## config.mk

```make
export PLATFORM = ihp-sg13g2
export DESIGN_NAME = cmp_unit_iter
export DESIGN_NICKNAME = d
export VERILOG_FILES = /design/src/rtl/cmp_pkg.sv /design/src/rtl/cmp_slice.sv /design/src/rtl/cmp_unit_iter.sv
export SDC_FILE = /design/constraint.sdc
export NUM_CORES = 1
export LEC_CHECK = 0
export BUFFER_PORTS_ARGS = -buffer_cell sg13g2_buf_2
export CAP_MARGIN = 40
export CORE_MARGIN = 24
export CORE_UTILIZATION = 61
export CTS_BUF_LIST = sg13g2_buf_4
export DETAILED_ROUTE_END_ITERATION = 16
export GPL_TIMING_DRIVEN = 1
export PLACE_DENSITY = 0.95
export SLEW_MARGIN = 20
export SYNTH_ARGS = -nofsm -noshare
export SYNTH_HDL_FRONTEND = slang
export SYNTH_SLANG_ARGS = --single-unit
```

## constraint.sdc

```tcl
create_clock -name CLK_CMP -period 3.8 [get_ports CLK_CMP]
set_input_delay 0.19 -clock CLK_CMP [delete_from_list [all_inputs] [get_ports CLK_CMP]]
set_output_delay 0.19 -clock CLK_CMP [all_outputs]
set_load 0.02 [all_outputs]
```

## src/rtl/cmp_pkg.sv

```systemverilog
// Shared definitions for the iterative comparator: op codes, relation codes,
// result codes, FSM states and small decode helpers.
package cmp_pkg;

    // ALU_FUN_CMP operation codes
    localparam logic [2:0] OP_NOP0 = 3'b000;
    localparam logic [2:0] OP_EQ   = 3'b001;
    localparam logic [2:0] OP_GT   = 3'b010;
    localparam logic [2:0] OP_LT   = 3'b011;
    localparam logic [2:0] OP_GE   = 3'b100;
    localparam logic [2:0] OP_LE   = 3'b101;
    localparam logic [2:0] OP_NE   = 3'b110;
    localparam logic [2:0] OP_NOP7 = 3'b111;

    // Raw relation codes driven on CMP_REL
    localparam logic [1:0] REL_EQ = 2'b00;
    localparam logic [1:0] REL_GT = 2'b01;
    localparam logic [1:0] REL_LT = 2'b10;

    // Result codes driven on CMP_OUT when the requested relation holds
    localparam logic [2:0] RES_FALSE = 3'd0;
    localparam logic [2:0] RES_EQ    = 3'd1;
    localparam logic [2:0] RES_GT    = 3'd2;
    localparam logic [2:0] RES_LT    = 3'd3;
    localparam logic [2:0] RES_GE    = 3'd4;
    localparam logic [2:0] RES_LE    = 3'd5;
    localparam logic [2:0] RES_NE    = 3'd6;

    typedef enum logic [1:0] {
        IDLE = 2'd0,
        RUN  = 2'd1,
        DONE = 2'd2
    } cmp_state_e;

    // Both 000 and 111 complete immediately with a zero result
    function automatic logic is_nop(input logic [2:0] op);
        return (op == OP_NOP0) || (op == OP_NOP7);
    endfunction

    // Map (operation, final relation) to the result code; false gives zero
    function automatic logic [2:0] result_code(input logic [2:0] op, input logic [1:0] rel);
        logic [2:0] code;
        code = RES_FALSE;
        case (op)
            OP_EQ:   code = (rel == REL_EQ) ? RES_EQ : RES_FALSE;
            OP_GT:   code = (rel == REL_GT) ? RES_GT : RES_FALSE;
            OP_LT:   code = (rel == REL_LT) ? RES_LT : RES_FALSE;
            OP_GE:   code = (rel != REL_LT) ? RES_GE : RES_FALSE;
            OP_LE:   code = (rel != REL_GT) ? RES_LE : RES_FALSE;
            OP_NE:   code = (rel != REL_EQ) ? RES_NE : RES_FALSE;
            default: code = RES_FALSE;
        endcase
        return code;
    endfunction

endpackage

```

## src/rtl/cmp_slice.sv

```systemverilog
// Combinational unsigned magnitude compare of one operand slice.
module cmp_slice #(
    parameter int CHUNK_WIDTH = 4
) (
    input  logic [CHUNK_WIDTH-1:0] a_slice,
    input  logic [CHUNK_WIDTH-1:0] b_slice,
    output logic                   gt,
    output logic                   lt
);

    // Plain unsigned ordering; signed order is obtained upstream by MSB bias
    always_comb begin
        gt = (a_slice > b_slice);
        lt = (a_slice < b_slice);
    end

endmodule

```

## src/rtl/cmp_unit_iter.sv

```systemverilog
// Iterative comparator: walks operands MSB slice first, one slice per clock,
// and stops at the first differing slice. Outputs are all registered.
module cmp_unit_iter
    import cmp_pkg::*;
#(
    parameter int DATA_WIDTH    = 16,
    parameter int CHUNK_WIDTH   = 4,
    parameter int CMP_OUT_width = 3
) (
    input  logic                     CLK_CMP,
    input  logic                     RST_CMP,
    input  logic [DATA_WIDTH-1:0]    A_IN_CMP,
    input  logic [DATA_WIDTH-1:0]    B_IN_CMP,
    input  logic [2:0]               ALU_FUN_CMP,
    input  logic                     CMP_SIGNED,
    input  logic                     CMP_EN,
    output logic                     CMP_BUSY,
    output logic                     CMP_Flag,
    output logic [CMP_OUT_width-1:0] CMP_OUT,
    output logic [1:0]               CMP_REL
);

    localparam int N     = DATA_WIDTH / CHUNK_WIDTH;
    localparam int IDX_W = (N > 1) ? $clog2(N) : 1;

    localparam logic [IDX_W-1:0]      IDX_TOP  = IDX_W'(N - 1);
    localparam logic [DATA_WIDTH-1:0] MSB_MASK = {1'b1, {(DATA_WIDTH-1){1'b0}}};

    cmp_state_e              state_q, state_d;
    logic [DATA_WIDTH-1:0]   a_q, a_d;
    logic [DATA_WIDTH-1:0]   b_q, b_d;
    logic [2:0]              op_q, op_d;
    logic [IDX_W-1:0]        idx_q, idx_d;
    logic [CMP_OUT_width-1:0] out_q, out_d;
    logic [1:0]              rel_q, rel_d;
    logic                    flag_q, flag_d;
    logic                    busy_q, busy_d;

    logic [CHUNK_WIDTH-1:0]  a_slice_s;
    logic [CHUNK_WIDTH-1:0]  b_slice_s;
    logic                    slice_gt_s;
    logic                    slice_lt_s;
    logic [1:0]              rel_s;

    // Select the slice currently addressed by the index register
    always_comb begin
        a_slice_s = a_q[int'(idx_q) * CHUNK_WIDTH +: CHUNK_WIDTH];
        b_slice_s = b_q[int'(idx_q) * CHUNK_WIDTH +: CHUNK_WIDTH];
    end

    cmp_slice #(
        .CHUNK_WIDTH (CHUNK_WIDTH)
    ) u_slice (
        .a_slice (a_slice_s),
        .b_slice (b_slice_s),
        .gt      (slice_gt_s),
        .lt      (slice_lt_s)
    );

    // Next-state and next-output logic for the IDLE/RUN/DONE sequence
    always_comb begin
        state_d = state_q;
        a_d     = a_q;
        b_d     = b_q;
        op_d    = op_q;
        idx_d   = idx_q;
        out_d   = out_q;
        rel_d   = rel_q;
        flag_d  = 1'b0;
        busy_d  = busy_q;

        if (slice_gt_s) begin
            rel_s = REL_GT;
        end else if (slice_lt_s) begin
            rel_s = REL_LT;
        end else begin
            rel_s = REL_EQ;
        end

        case (state_q)
            IDLE: begin
                if (CMP_EN) begin
                    // Flipping both MSBs maps two's-complement order onto unsigned order
                    a_d    = CMP_SIGNED ? (A_IN_CMP ^ MSB_MASK) : A_IN_CMP;
                    b_d    = CMP_SIGNED ? (B_IN_CMP ^ MSB_MASK) : B_IN_CMP;
                    op_d   = ALU_FUN_CMP;
                    busy_d = 1'b1;
                    if (is_nop(ALU_FUN_CMP)) begin
                        idx_d   = '0;
                        out_d   = '0;
                        rel_d   = REL_EQ;
                        flag_d  = 1'b1;
                        state_d = DONE;
                    end else begin
                        idx_d   = IDX_TOP;
                        state_d = RUN;
                    end
                end else begin
                    state_d = IDLE;
                end
            end
            RUN: begin
                // A difference decides at once; equality decides only at slice 0
                if (slice_gt_s || slice_lt_s || (idx_q == '0)) begin
                    out_d   = CMP_OUT_width'(result_code(op_q, rel_s));
                    rel_d   = rel_s;
                    flag_d  = 1'b1;
                    state_d = DONE;
                end else begin
                    idx_d = idx_q - IDX_W'(1);
                end
            end
            DONE: begin
                busy_d  = 1'b0;
                state_d = IDLE;
            end
            default: begin
                busy_d  = 1'b0;
                state_d = IDLE;
            end
        endcase
    end

    // State, latched operands and registered outputs; reset aborts any operation
    always_ff @(posedge CLK_CMP or negedge RST_CMP) begin
        if (!RST_CMP) begin
            state_q <= IDLE;
            a_q     <= '0;
            b_q     <= '0;
            op_q    <= 3'b000;
            idx_q   <= '0;
            out_q   <= '0;
            rel_q   <= REL_EQ;
            flag_q  <= 1'b0;
            busy_q  <= 1'b0;
        end else begin
            state_q <= state_d;
            a_q     <= a_d;
            b_q     <= b_d;
            op_q    <= op_d;
            idx_q   <= idx_d;
            out_q   <= out_d;
            rel_q   <= rel_d;
            flag_q  <= flag_d;
            busy_q  <= busy_d;
        end
    end

    assign CMP_BUSY = busy_q;
    assign CMP_Flag = flag_q;
    assign CMP_OUT  = out_q;
    assign CMP_REL  = rel_q;

endmodule
```

Yosys cells after proc, flatten, opt, wreduce, memory -nomap -nowiden
Cells that the tools add are included.

cells by class
  shifts and indexed selects = 2
  equal/unequal tests = 16
  add/sub/neg operators = 1
  magnitude comparators = 2
  bitwise logic cells = 3
  muxes and demuxes = 33
  reductions and logical operators = 13

operator list
  cell                                                              count
  16-bit two-way mux                                                2
  16-bit by 5-bit variable part select with 4-bit output            2
  2-bit two-way mux                                                 13
  3-bit two-way mux                                                 6
  3-bit case mux with 6 select lines                                1
  3-bit == test (second input constant)                             4
  2-bit case mux with 2 select lines                                3
  2-bit inequality test (second input constant)                     5
  3-bit by 2-bit == test with 1-bit output (second input constant)  2
  2-bit zero test                                                   3
  3-bit case mux with 2 select lines                                1
  1-bit two-way mux                                                 5
  2-bit by 1-bit == test with 1-bit output (second input constant)  2
  4-bit greater-than comparator                                     1
  4-bit less-than comparator                                        1
  1-bit case mux with 2 select lines                                2
  2-bit AND reduction                                               2
  4-bit AND reduction                                               1
  2-bit nonzero test                                                2
  3-bit by 1-bit == test with 1-bit output (second input constant)  1
  3-bit zero test                                                   1
  1-bit logical OR                                                  3
  1-bit inverter                                                    3
  3-bit AND reduction                                               1
  3 further kinds                                                   3

word-level totals
  word-level logic and storage cells = 79
  output and inout port bits = 7
  flip-flop bits (word level) = 46

Longest topological paths before layout
Gate-level depths: netlist of run 1.

  depth after elaboration = 9
  depth in mapped cells = 8
  depth with buffers taken out = 7

Hierarchy
Synthesis of run 1 repeated with hierarchy kept, for this count alone.

unflattened totals
  cell total of the unflattened synthesis = 170
  area total of the unflattened synthesis = 4084.1 um2

by module, submodules not included
  module         cells an instance  area each (um2)  seq. area each (um2)  times used
  cmp_unit_iter  154                3915.4           2253.5                1
  cmp_slice      16                 168.7            0.0                   1

Worst setup path after synthesis of run 1
No wires, ideal clock.

  path type = register to register
  start = reg idx_q[0]
  end = reg out_q[2], in the netlist CMP_OUT[2]
  data required time = 3683 ps
  path slack = 2300 ps
  cell stages (with the launch flop) = 9
  arrival time = 1384 ps
  period minus slack after synthesis = 1500 ps
  cells stage by stage = dfrbpq_1 buf_16 mux4_1 xor2_1 nor4_2 nand3_1 nand2_2 and2_1 a21o_1

on the way
  word-level cells in the longest chain between the ends = 9
  elaborated cells between the ends (all ways) = 20
  classes of those cells = order compare (2); eq/ne (3); shift (2); mux (8); reduce/logical (5)

RTL lines
  item                                                                       RTL line                                     source
  start, declared                                                            cmp_unit_iter.sv:33                          logic [IDX_W-1:0] idx_q, idx_d;
  start signal, assigned                                                     cmp_unit_iter.sv:141                         idx_q <= idx_d;
  16-bit by 5-bit variable part select with 4-bit output (on tied branches)  cmp_unit_iter.sv:47, cmp_unit_iter.sv:48
  4-bit less-than comparator                                                 cmp_slice.sv:14                              lt = (a_slice < b_slice);
  2-bit two-way mux                                                          cmp_unit_iter.sv:74                          end else if (slice_lt_s) begin
  2-bit two-way mux                                                          cmp_unit_iter.sv:72                          if (slice_gt_s) begin
  2-bit by 1-bit inequality test with 1-bit output (tied with other cells)   cmp_pkg.sv:49                                OP_LE: code = (rel != REL_GT) ? RES_LE : RES_FALSE;
  3-bit two-way mux (on tied branches)                                       cmp_pkg.sv:49, cmp_pkg.sv:48, cmp_pkg.sv:50
  3-bit case mux with 6 select lines                                         cmp_pkg.sv:44                                case (op)
  3-bit two-way mux                                                          cmp_unit_iter.sv:104                         if (slice_gt_s || slice_lt_s || (idx_q == '0)) begin
  3-bit case mux with 2 select lines                                         cmp_unit_iter.sv:80                          case (state_q)
  end signal, assigned                                                       cmp_unit_iter.sv:142                         out_q <= out_d;
  end, declared                                                              cmp_unit_iter.sv:34                          logic [CMP_OUT_width-1:0] out_q, out_d;

Parallel ways exist; a longest one is shown, timed or not. The select of a mux whose other input is x is not followed.
A chain may end at the register's enable or synchronous reset.

Worst setup path after layout of run 1
Ends and elaborated chain as after synthesis.

==> results.md, run 1 <==
* Layout area overhead at 14.3%
* Post-route ant nets at 0
* Total GRT Usage at 0.0594
* Worst-Skew Late Latency at 230 ps
* RSZ-0062 raised after global routing: false
* Flop pwr share at 0.544
* ANT cells at 0
* Max-fanout violation count at 0
* Sw Share at 0.258
* #FFs+latches synth at 46
* GRT Metal3 Usage at 0.0870
* Final slew viol count at 0
* Htree depth at 3
* Final nets at 271
* WP buf/inv at 1
* Hold_sp: B_IN_CMP[0]
* TritonCTS clock tree: built
* Critical Path RT at 3920 ps
* Routed WL per cell at 29.0 µm
* Placer congestion estimate at 0.522
* CP max stage delay at 330 ps
* IO Count at 46
* Fill cells at 251
* CTS max path bufs at 2
* Sequential-to-total area share from yosys stat at 0.569
* GRT overflow at 0
* Chip Height at 129 µm
* Antenna violations before repair at 0
* Clock power frac at 0.096
* Measured slew at the worst slew-check pin at 369 ps
* Busiest grt layer: Metal2
* Synth top area share at 0.569
* Die X-Extent at 129 µm
* VDD IR max at 3.22 mV
* Pre-antenna DRT Iters at 4
* WS Path Type: flop to flop
* Largest net degree at the start of global routing at 9
* Net Count, Synth at 207
* Count leader, synth: dfrbpq_1
* Root buffer cell: buf_4
* Placed Area at 4390 µm²
* # Post-CTS Setup Buffers at 0
* Gate power share at 0.360
* Drt total wl at 6730 µm
* Hold-fix buffers at CTS at 0
* Vias per inst at 6.28
* Final Instance Area at 4530 µm²
* FP Rows at 20
* Post-synthesis cell type count at 27
* P_int at 0.00147 W
* Share of cells above drive strength 1 at 0.254
* CP max stage cell: mux4_1
* Hold path cells at 2
* Cell taking the most area after synthesis: dfrbpq_1
* Switching pwr at 0.000513 W
* Commonest register cell after synthesis: dfrbpq_1
* Vias in the first global route at 1,578
* Cell Area, Synth at 3960 µm²
* Initial Utilization at 0.654
* Most frequent cells after synthesis: dfrbpq_1, mux2_1, o21ai_1, mux4_1, nand2_1
* # Taps at 0
* Worst reg2reg setup slack at 1870 ps
* CP arrival at 2050 ps
* Final setup viols at 0
* Final Hold Fails at 0
* Post_cts resized at 0
* Hold Path End: b_q[0]
* Power per Cell Area at 438 nW/µm²
* DIE AREA at 16,500 µm²
* HP Class: primary input to flop
* Reg-to-Reg Start: idx_q[0]
* Fin crit period at 1930 ps
* Reg clk slew, reported paths at 50 ps
* CP endpoint kind: flop
* Fmax achieved at 0.519 GHz
* Synth area leaders: dfrbpq_1, mux2_1, mux4_1
* Total core area at 6060 µm²
* Vias after detailed routing at 1,457
* Synth Area per Inst at 23.6 µm²
* Hpwl dp at 5350 µm
* Max cap viols at 0
* Outcome: finished, final reports clean
* Reg2reg end: CMP_OUT[2]
* Metal4 usage at 0.00372
* Final setup skew at 5.27 ps
* DRC violation count after routing at 0
* Worst-path cell chain: buf_1 > mux4_1 > xor2_1 > nor4_2 > nand3_1 > nand2_2 > and2_1 > a21o_1
* Lkg Pwr at 126 nW
* Max-slew headroom at 0.853
* Fin crit share at 0.507
* Reg2Reg Depth at 8
* GR Layer Usage Metal2 at 0.156
* YS warnings at 1
* Drt first-iter violations at 72
* Mapped Cells at 168
* First-pass GRT wire length at 10,500 µm
* Crit path max-delay family: simple AND/OR/NAND/NOR gates
* TritonCTS Buffers at 9
* CP max FO at 8
* Port Buffers at 45
* Startpoint Class: flop
* # clock sinks at 46
* Setup TNS at 0 ps
==> logic make-up after synthesis <==
group,count (synthesis),share of synthesized area
AO/OA/AOI/OAI,20,0.0508
buffers and inverters,12,0.0293
flip-flops,46,0.569
AND/OR/NAND/NOR,42,0.0975
XOR/XNOR,7,0.0256
multiplexers,41,0.228
==> placed cells by master, fill, tap and decap left out, types with 2 or more instances in the layout <==
cell      synthesis  layout
mux2_1           33      33
buf_1             4      14
dfrbpq_1         46      46
a21oi_1           5       5
o21ai_1          10      10
nor2_1            5       5
xnor2_1           2       2
a21o_1            4       4
nor3_1            2       2
mux4_1            8       8
nand2b_1          7       7
nand2_1           8       8
xor2_1            5       5
buf_4             0       9
inv_1             6       8
or2_2             2       2
nand3_1           6       6
buf_2             1      45
nor2b_1           5       5
==> per-stage QoR <==
step | utilization | power (W) | std cells | worst slack, ps | hold WS [ps]
6_report | 0.748 | 0.00199 | 232 | 1870 | 147
5_1_grt | 0.748 | 0.00209 | 232 | 1780 | 131
4_1_cts | 0.748 | 0.00199 | 232 | 1890 | 142
3_5_place_dp | 0.724 | 0.00180 | 221 | 1890 | 296
3_3_place_gp | 0.724 | 0.00177 | 221 | 2000 | 273
2_1_floorplan | - | 0.00165 | 168 | 2300 | 281
==> sequential cells by signal, summed over array words and instances, names as in the netlist <==
name	count
a_q	16
b_q	16
CMP_OUT	3
op_q	3
CMP_REL	2
idx_q	2
state_q	2
CMP_BUSY	1
CMP_Flag	1
==> metal layers <==
| layer | wire (µm) | up-vias |
|---|---|---|
| Metal3 | 2860 | 29 |
| Metal4 | 183 | 0 |
| Metal2 | 3690 | 660 |
| Metal1 | - | 768 |
| Metal5 | 0 | - |
==> worst reg2reg max path, delay by kind of cell, from the launching register on <==
kind / cells / stage delay (ps)
buf+inv: 1 / 280
flops: 1 / 300
simple gates: 4 / 720
mux: 1 / 330
compound gates: 1 / 60
xor+xnor: 1 / 130
==> power by group through the flow <==
stage / clock, W / sequential [W] / combinational, W
6_report: 0.000191 / 0.00108 / 0.000715
5_1_grt: 0.000209 / 0.00110 / 0.000775
4_1_cts: 0.000192 / 0.00108 / 0.000713
3_5_place_dp: 0 / 0.00109 / 0.000708
3_3_place_gp: 0 / 0.00109 / 0.000685
2_1_floorplan: 0 / 0.00106 / 0.000589
==> worst max path at each step <==
stage	from	end	slack, ps	cells after the start
3_3_place_gp	idx_q[0]	CMP_OUT[2]	2000	8
5_1_grt	idx_q[0]	CMP_OUT[2]	1780	8
6_report	idx_q[0]	CMP_OUT[2]	1870	8
2_1_floorplan	idx_q[0]	CMP_OUT[2]	2300	8
4_1_cts	idx_q[0]	CMP_OUT[2]	1890	8
3_5_place_dp	idx_q[0]	CMP_OUT[2]	1890	8
==> layout make-up <==
class	instances	area, µm²	share of cell area
inverter	6	32.7	0.00721
clock inverter	2	10.9	0.00240
multi-input combinational	110	1590	0.352
sequential	46	2250	0.497
clock buffer	9	131	0.0288
timing repair buffer	59	510	0.113
Note: power is estimated with default switching activity, not from simulation.
==> run 2: changes to the inputs <==
--- a/config.mk
+++ b/config.mk
@@ -8,11 +8,11 @@
 export BUFFER_PORTS_ARGS = -buffer_cell sg13g2_buf_2
 export CAP_MARGIN = 40
 export CORE_MARGIN = 24
-export CORE_UTILIZATION = 61
+export CORE_UTILIZATION = 51
 export CTS_BUF_LIST = sg13g2_buf_4
 export DETAILED_ROUTE_END_ITERATION = 16
 export GPL_TIMING_DRIVEN = 1
-export PLACE_DENSITY = 0.95
+export PLACE_DENSITY = 0.91
 export SLEW_MARGIN = 20
 export SYNTH_ARGS = -nofsm -noshare
 export SYNTH_HDL_FRONTEND = slang
==> constraint.sdc (replaced) <==
create_clock -name CLK_CMP -period 1.76 [get_ports CLK_CMP]
set_input_delay 0.088 -clock CLK_CMP [delete_from_list [all_inputs] [get_ports CLK_CMP]]
set_output_delay 0.088 -clock CLK_CMP [all_outputs]
set_load 0.02 [all_outputs]
==> results.md, run 2 (synthesized netlist as in run 1, its figures left out) <==
* Outcome: finished, final reports clean
* CP max stage delay at 280 ps (-50 ps)
* Max-slew headroom at 0.885 (+0.0322)
* Vias after detailed routing at 1,479 (+1.5%)
* Largest net degree at the start of global routing at 9 (unchanged)
* Commonest non-fill, non-tap cells in the layout: dfrbpq_1, buf_2, mux2_1
* Die X-Extent at 136 µm (+5.9%)
* Fin crit period at 1590 ps (-335 ps)
* Worst-path cell chain: buf_1 > mux4_1 > xor2_1 > nor4_2 > buf_2 > nand2_1 > nand3_1 > a221oi_1 > a21o_1
* # Taps at 0 (unchanged)
* Lkg Pwr at 196 nW (+56%)
* Fmax achieved at 0.628 GHz (+21%)
* Power per Cell Area at 945 nW/µm² (+120%)
* DRC violation count after routing at 0 (unchanged)
* Root buffer cell: buf_4
* Crit path max-delay family: simple AND/OR/NAND/NOR gates
* Post-route ant nets at 0 (unchanged)
* Max cap viols at 0 (unchanged)
* RSZ-0062 raised after global routing: false
* Final nets at 280 (+3.3%)
* Hpwl dp at 5410 µm (+1.1%)
* HP Class: primary input to flop
* Setup WS pre-CTS at 106 ps (-1790 ps)
* Hold slack at 33.0 ps (-114 ps)
* Vias in the first global route at 1,611 (+2.1%)
* Measured slew at the worst slew-check pin at 288 ps (-80.8 ps)
* CTS max path bufs at 2 (unchanged)
* Total core area at 7300 µm² (+21%)
* FP Rows at 22 (+10%)
* Critical Path RT at 1870 ps (-2050 ps)
* Final Instance Area at 4610 µm² (+1.8%)
* Setup TNS at 0 ps (unchanged)
* Fin crit share at 0.905 (+0.398)
* Initial Utilization at 0.542 (-0.111)
* Multi-input gate area at 1590 µm² (unchanged)
* Pre-antenna DRT Iters at 4 (unchanged)
* DIE AREA at 18,500 µm² (+12%)
* First-pass GRT wire length at 10,300 µm (-2.3%)
* WP buf/inv at 2 (+1)
* Fill cells at 365 (+45%)
* Drt first-iter violations at 41 (-43%)
* Final Hold Fails at 0 (unchanged)
* Total GRT Usage at 0.0517 (-0.00769)
* Startpoint Class: flop
* GRT overflow at 0 (unchanged)
* Reg clk slew, reported paths at 40 ps (about the same)
* CP max FO at 7 (-1)
* Layout area overhead at 16.4%
* Worst reg2reg setup slack at 170 ps (-1710 ps)
* Final slew viol count at 0 (unchanged)
* CP max stage cell: dfrbpq_1
* Max-fanout violation count at 0 (unchanged)
* CP endpoint kind: flop
* VDD IR max at 7.42 mV (+130%)
* Antenna violations before repair at 0 (unchanged)
* Post_cts resized at 0 (unchanged)
* Port Buffers at 45 (unchanged)
* Placer congestion estimate at 0.497 (-4.9%)
* TritonCTS clock tree: built
* ANT cells at 0 (unchanged)
* Worst-Skew Late Latency at 230 ps (about the same)
* CP arrival at 1710 ps (-340 ps)
* TritonCTS Buffers at 9 (unchanged)
* Drt total wl at 6740 µm (+0.10%)
* Share of cells above drive strength 1 at 0.253 (-0.00120)
* Routed WL per cell at 28.0 µm (-3.6%)
* Htree depth at 3 (unchanged)
* # clock sinks at 46 (unchanged)
* WS Path Type: flop to flop
* Vias per inst at 6.14 (-2.3%)
* IO Count at 46 (unchanged)
* Chip Height at 136 µm (+5.9%)
* Placed Area at 4440 µm² (+1.2%)
* Register area at 2250 µm² (unchanged)
* Largest regs: a_q: 16 flops, b_q: 16 flops
* Final setup viols at 0 (unchanged)
* Final Worst Setup Slack at 167 ps (-1710 ps)
* Final setup skew at 3.06 ps (-2.21 ps)
run 2: cell types whose count changed in the layout (fill, tap and decap cells not counted), sizes merged:
| cell | change |
|---|---|
| buf | +9 |
run 2: metrics by stage:
stage	power, W	util	std cells
floorplan	0.00357	-	168
finish	0.00436	0.632	241
global route	0.00460	0.632	241
CTS	0.00433	0.627	237
global placement	0.00387	0.608	226
detailed placement	0.00392	0.608	226
run 2: power breakdown:
part	switching [W]	internal (W)	total, W
sequential	0.000228	0.00211	0.00234
clock	0.000214	0.000191	0.000405
combinational	0.000684	0.000932	0.00162
total	0.00113	0.00323	0.00436
run 2: tightest hold or removal path, stage by stage:
cell,delay (ps)
buf_2,70
nand2_1,30
o21ai_1,40
run 2: final cells by class:
| cell class | instances | share of cell area |
|---|---|---|
| clock buffers | 9 | 0.0283 |
| clock inverters | 2 | 0.00236 |
| inverters | 6 | 0.00708 |
| multi-input cells | 110 | 0.345 |
| flip-flops and latches | 46 | 0.488 |
| repair buffers | 68 | 0.129 |
run 2: routing by layer:
layer	vias to the layer above	routed length, µm	track usage
Metal2	664	3440	0.125
Metal3	23	3170	0.0859
Metal4	0	137	0.000507
Metal1	792	-	-
Metal5	-	0	0
run 2: timing repair:
| item | 4_1_cts | 5_1_grt |
|---|---|---|
| endpoints found under the hold margin | 0 | 0 |
| setup buffers | 0 | 4 |
| hold buffers | 0 | 0 |
| endpoints found under the setup margin | 0 | 3 |
run 2: worst paths after layout:
| check | from | to | cells past startpoint |
|---|---|---|---|
| max | idx_q[1] | CMP_OUT[2] | 9 |
| min | ALU_FUN_CMP[0] | op_q[0] | 3 |
| max reg2reg | idx_q[1] | CMP_OUT[2] | 9 |
| min reg2reg | CMP_OUT[1] | CMP_OUT[1] | 2 |
| max in group asynchronous | RST_CMP | op_q[1] | 3 |
| min in group asynchronous | RST_CMP | b_q[12] | 2 |
==> run 3: changes to the inputs <==
--- a/config.mk
+++ b/config.mk
@@ -13,7 +13,7 @@
 export DETAILED_ROUTE_END_ITERATION = 16
 export GPL_TIMING_DRIVEN = 1
 export PLACE_DENSITY = 0.91
-export SLEW_MARGIN = 20
+export RECOVER_POWER = 50
 export SYNTH_ARGS = -nofsm -noshare
 export SYNTH_HDL_FRONTEND = slang
 export SYNTH_SLANG_ARGS = --single-unit
==> results.md, run 3 (synthesized netlist as in run 1, its figures left out) <==
* Outcome: finished, final reports clean
* CP endpoint kind: flop
* Final setup skew at 3.06 ps (unchanged)
* # Taps at 0 (unchanged)
* HP Class: primary input to flop
* CP arrival at 1710 ps (about the same)
* CTS max path bufs at 2 (unchanged)
* Power per Cell Area at 945 nW/µm² (about the same)
* TritonCTS clock tree: built
* Routed WL per cell at 27.9 µm (-0.12%)
* Fin util at 0.631 (-0.000993)
* FP Rows at 22 (unchanged)
* CP max FO at 7 (unchanged)
* Most common cell after layout, fill and taps aside: dfrbpq_1
* Final Worst Setup Slack at 167 ps (unchanged)
* Hpwl dp at 5410 µm (unchanged)
* Fin crit share at 0.905 (unchanged)
* Total core area at 7300 µm² (unchanged)
* Metal4 Wirelength at 137 µm (unchanged)
* Setup WS pre-CTS at 106 ps (unchanged)
* Max cap viols at 0 (unchanged)
* DR top layer: Metal4
* Fin crit period at 1590 ps (unchanged)
* WS Path Type: flop to flop
* Commonest non-fill, non-tap cells in the layout: dfrbpq_1, buf_2, mux2_1
* Fill cells at 368 (+0.82%)
* Worst-Skew Late Latency at 230 ps (about the same)
* Chip Height at 136 µm (unchanged)
* Pre-antenna DRT Iters at 4 (unchanged)
* Post-route ant nets at 0 (unchanged)
* Drt first-iter violations at 41 (unchanged)
* DRC violation count after routing at 0 (unchanged)
* Max-slew headroom at 0.885 (unchanged)
* Vias in the first global route at 1,611 (unchanged)
* Share of cells above drive strength 1 at 0.237 (-0.0166)
* WP buf/inv at 2 (unchanged)
* # clock sinks at 46 (unchanged)
* Final setup viols at 0 (unchanged)
* CP max stage delay at 280 ps (about the same)
* Lkg Pwr at 196 nW (-0.16%)
* ANT cells at 0 (unchanged)
* Final nets at 280 (unchanged)
* Critical Path RT at 1870 ps (about the same)
* IO Count at 46 (unchanged)
* Htree depth at 3 (unchanged)
* Layout area overhead at 16.3%
* Measured slew at the worst slew-check pin at 288 ps (unchanged)
* First-pass GRT wire length at 10,300 µm (unchanged)
* Setup TNS at 0 ps (unchanged)
* Startpoint Class: flop
* Metal3 WL post-DR at 3160 µm (-0.19%)
* VDD IR max at 7.42 mV (unchanged)
* Final slew viol count at 0 (unchanged)
* Total GRT Usage at 0.0517 (unchanged)
* Drt total wl at 6730 µm (-0.12%)
* CP max stage cell: dfrbpq_1
* Placer congestion estimate at 0.497 (unchanged)
* TritonCTS Buffers at 9 (unchanged)
* Reg clk slew, reported paths at 40 ps (about the same)
* GRT overflow at 0 (unchanged)
* RSZ-0062 raised after global routing: false
* Worst-path cell chain: buf_1 > mux4_1 > xor2_1 > nor4_2 > buf_2 > nand2_1 > nand3_1 > a221oi_1 > a21o_1
* Largest net degree at the start of global routing at 9 (unchanged)
* Port Buffers at 45 (unchanged)
* Vias per inst at 6.14 (unchanged)
* Die X-Extent at 136 µm (unchanged)
* Fmax achieved at 0.628 GHz (unchanged)
* Wire length on Metal2 at 3430 µm (about the same)
* Final Hold Fails at 0 (unchanged)
* DIE AREA at 18,500 µm² (unchanged)
* Vias after detailed routing at 1,479 (unchanged)
* Max-fanout violation count at 0 (unchanged)
* Initial Utilization at 0.542 (unchanged)
* Root buffer cell: buf_4
* Largest regs: a_q: 16 flops, b_q: 16 flops
* Crit path max-delay family: simple AND/OR/NAND/NOR gates
* Antenna violations before repair at 0 (unchanged)
[run 3: cell types whose count changed in the layout (fill, tap and decap cells not counted)]
cell and change:
buf_1 +4, buf_2 -4
[run 3: layout make-up]
class | count | area, µm² | share of cell area
clock buffers | 9 | 131 | 0.0284
clock inverters | 2 | 10.9 | 0.00236
inverters | 6 | 32.7 | 0.00709
multi-input cells | 110 | 1590 | 0.346
flip-flops and latches | 46 | 2250 | 0.489
repair buffers | 68 | 586 | 0.127
[run 3: timing repair]
action                     4_1_cts  5_1_grt
hold buffers                     0        0
gates resized for setup          0        0
setup endpoints to repair        0        3
setup buffers                    0        4
[run 3: path summary, 6_finish.rpt]
check / from / to / slack [ps] / cells past startpoint
max in group asynchronous: RST_CMP / op_q[1] / 1190 / 3
hold / removal: ALU_FUN_CMP[0] / op_q[0] / 30 / 3
min in group asynchronous: RST_CMP / b_q[12] / 270 / 2
hold reg to reg: CMP_OUT[1] / CMP_OUT[1] / 280 / 2
setup / recovery: idx_q[1] / CMP_OUT[2] / 170 / 9
setup reg to reg: idx_q[1] / CMP_OUT[2] / 170 / 9
[run 3: per-layer routing]
| layer | track usage | up-vias |
|---|---|---|
| Metal5 | 0 | - |
| Metal3 | 0.0859 | 23 |
| Metal4 | 0.000507 | 0 |
| Metal2 | 0.125 | 664 |
| Metal1 | - | 792 |
[run 3: power breakdown]
group	switching (W)	internal (W)
clock network	0.000214	0.000191
logic	0.000684	0.000927
registers	0.000227	0.00211
[run 3: metrics by stage]
step / std cells / hold WS [ps] / area (µm²) / power, W
4_1_cts: 237 / 26.4 / 4580 / 0.00433
3_5_place_dp: 226 / 270 / 4440 / 0.00392
3_3_place_gp: 226 / 266 / 4440 / 0.00387
2_1_floorplan: 168 / 184 / 3960 / 0.00357
6_report: 241 / 33.0 / 4610 / 0.00435
5_1_grt: 241 / 19.5 / 4610 / 0.00459
[run 3: worst register-to-register path, stage by stage, from the launching register on]
cell      delay, ps
dfrbpq_1        280
buf_1           180
mux4_1          200
xor2_1          130
nor4_2          220
buf_2           150
nand2_1          70
nand3_1          60
a221oi_1         40
a21o_1          140
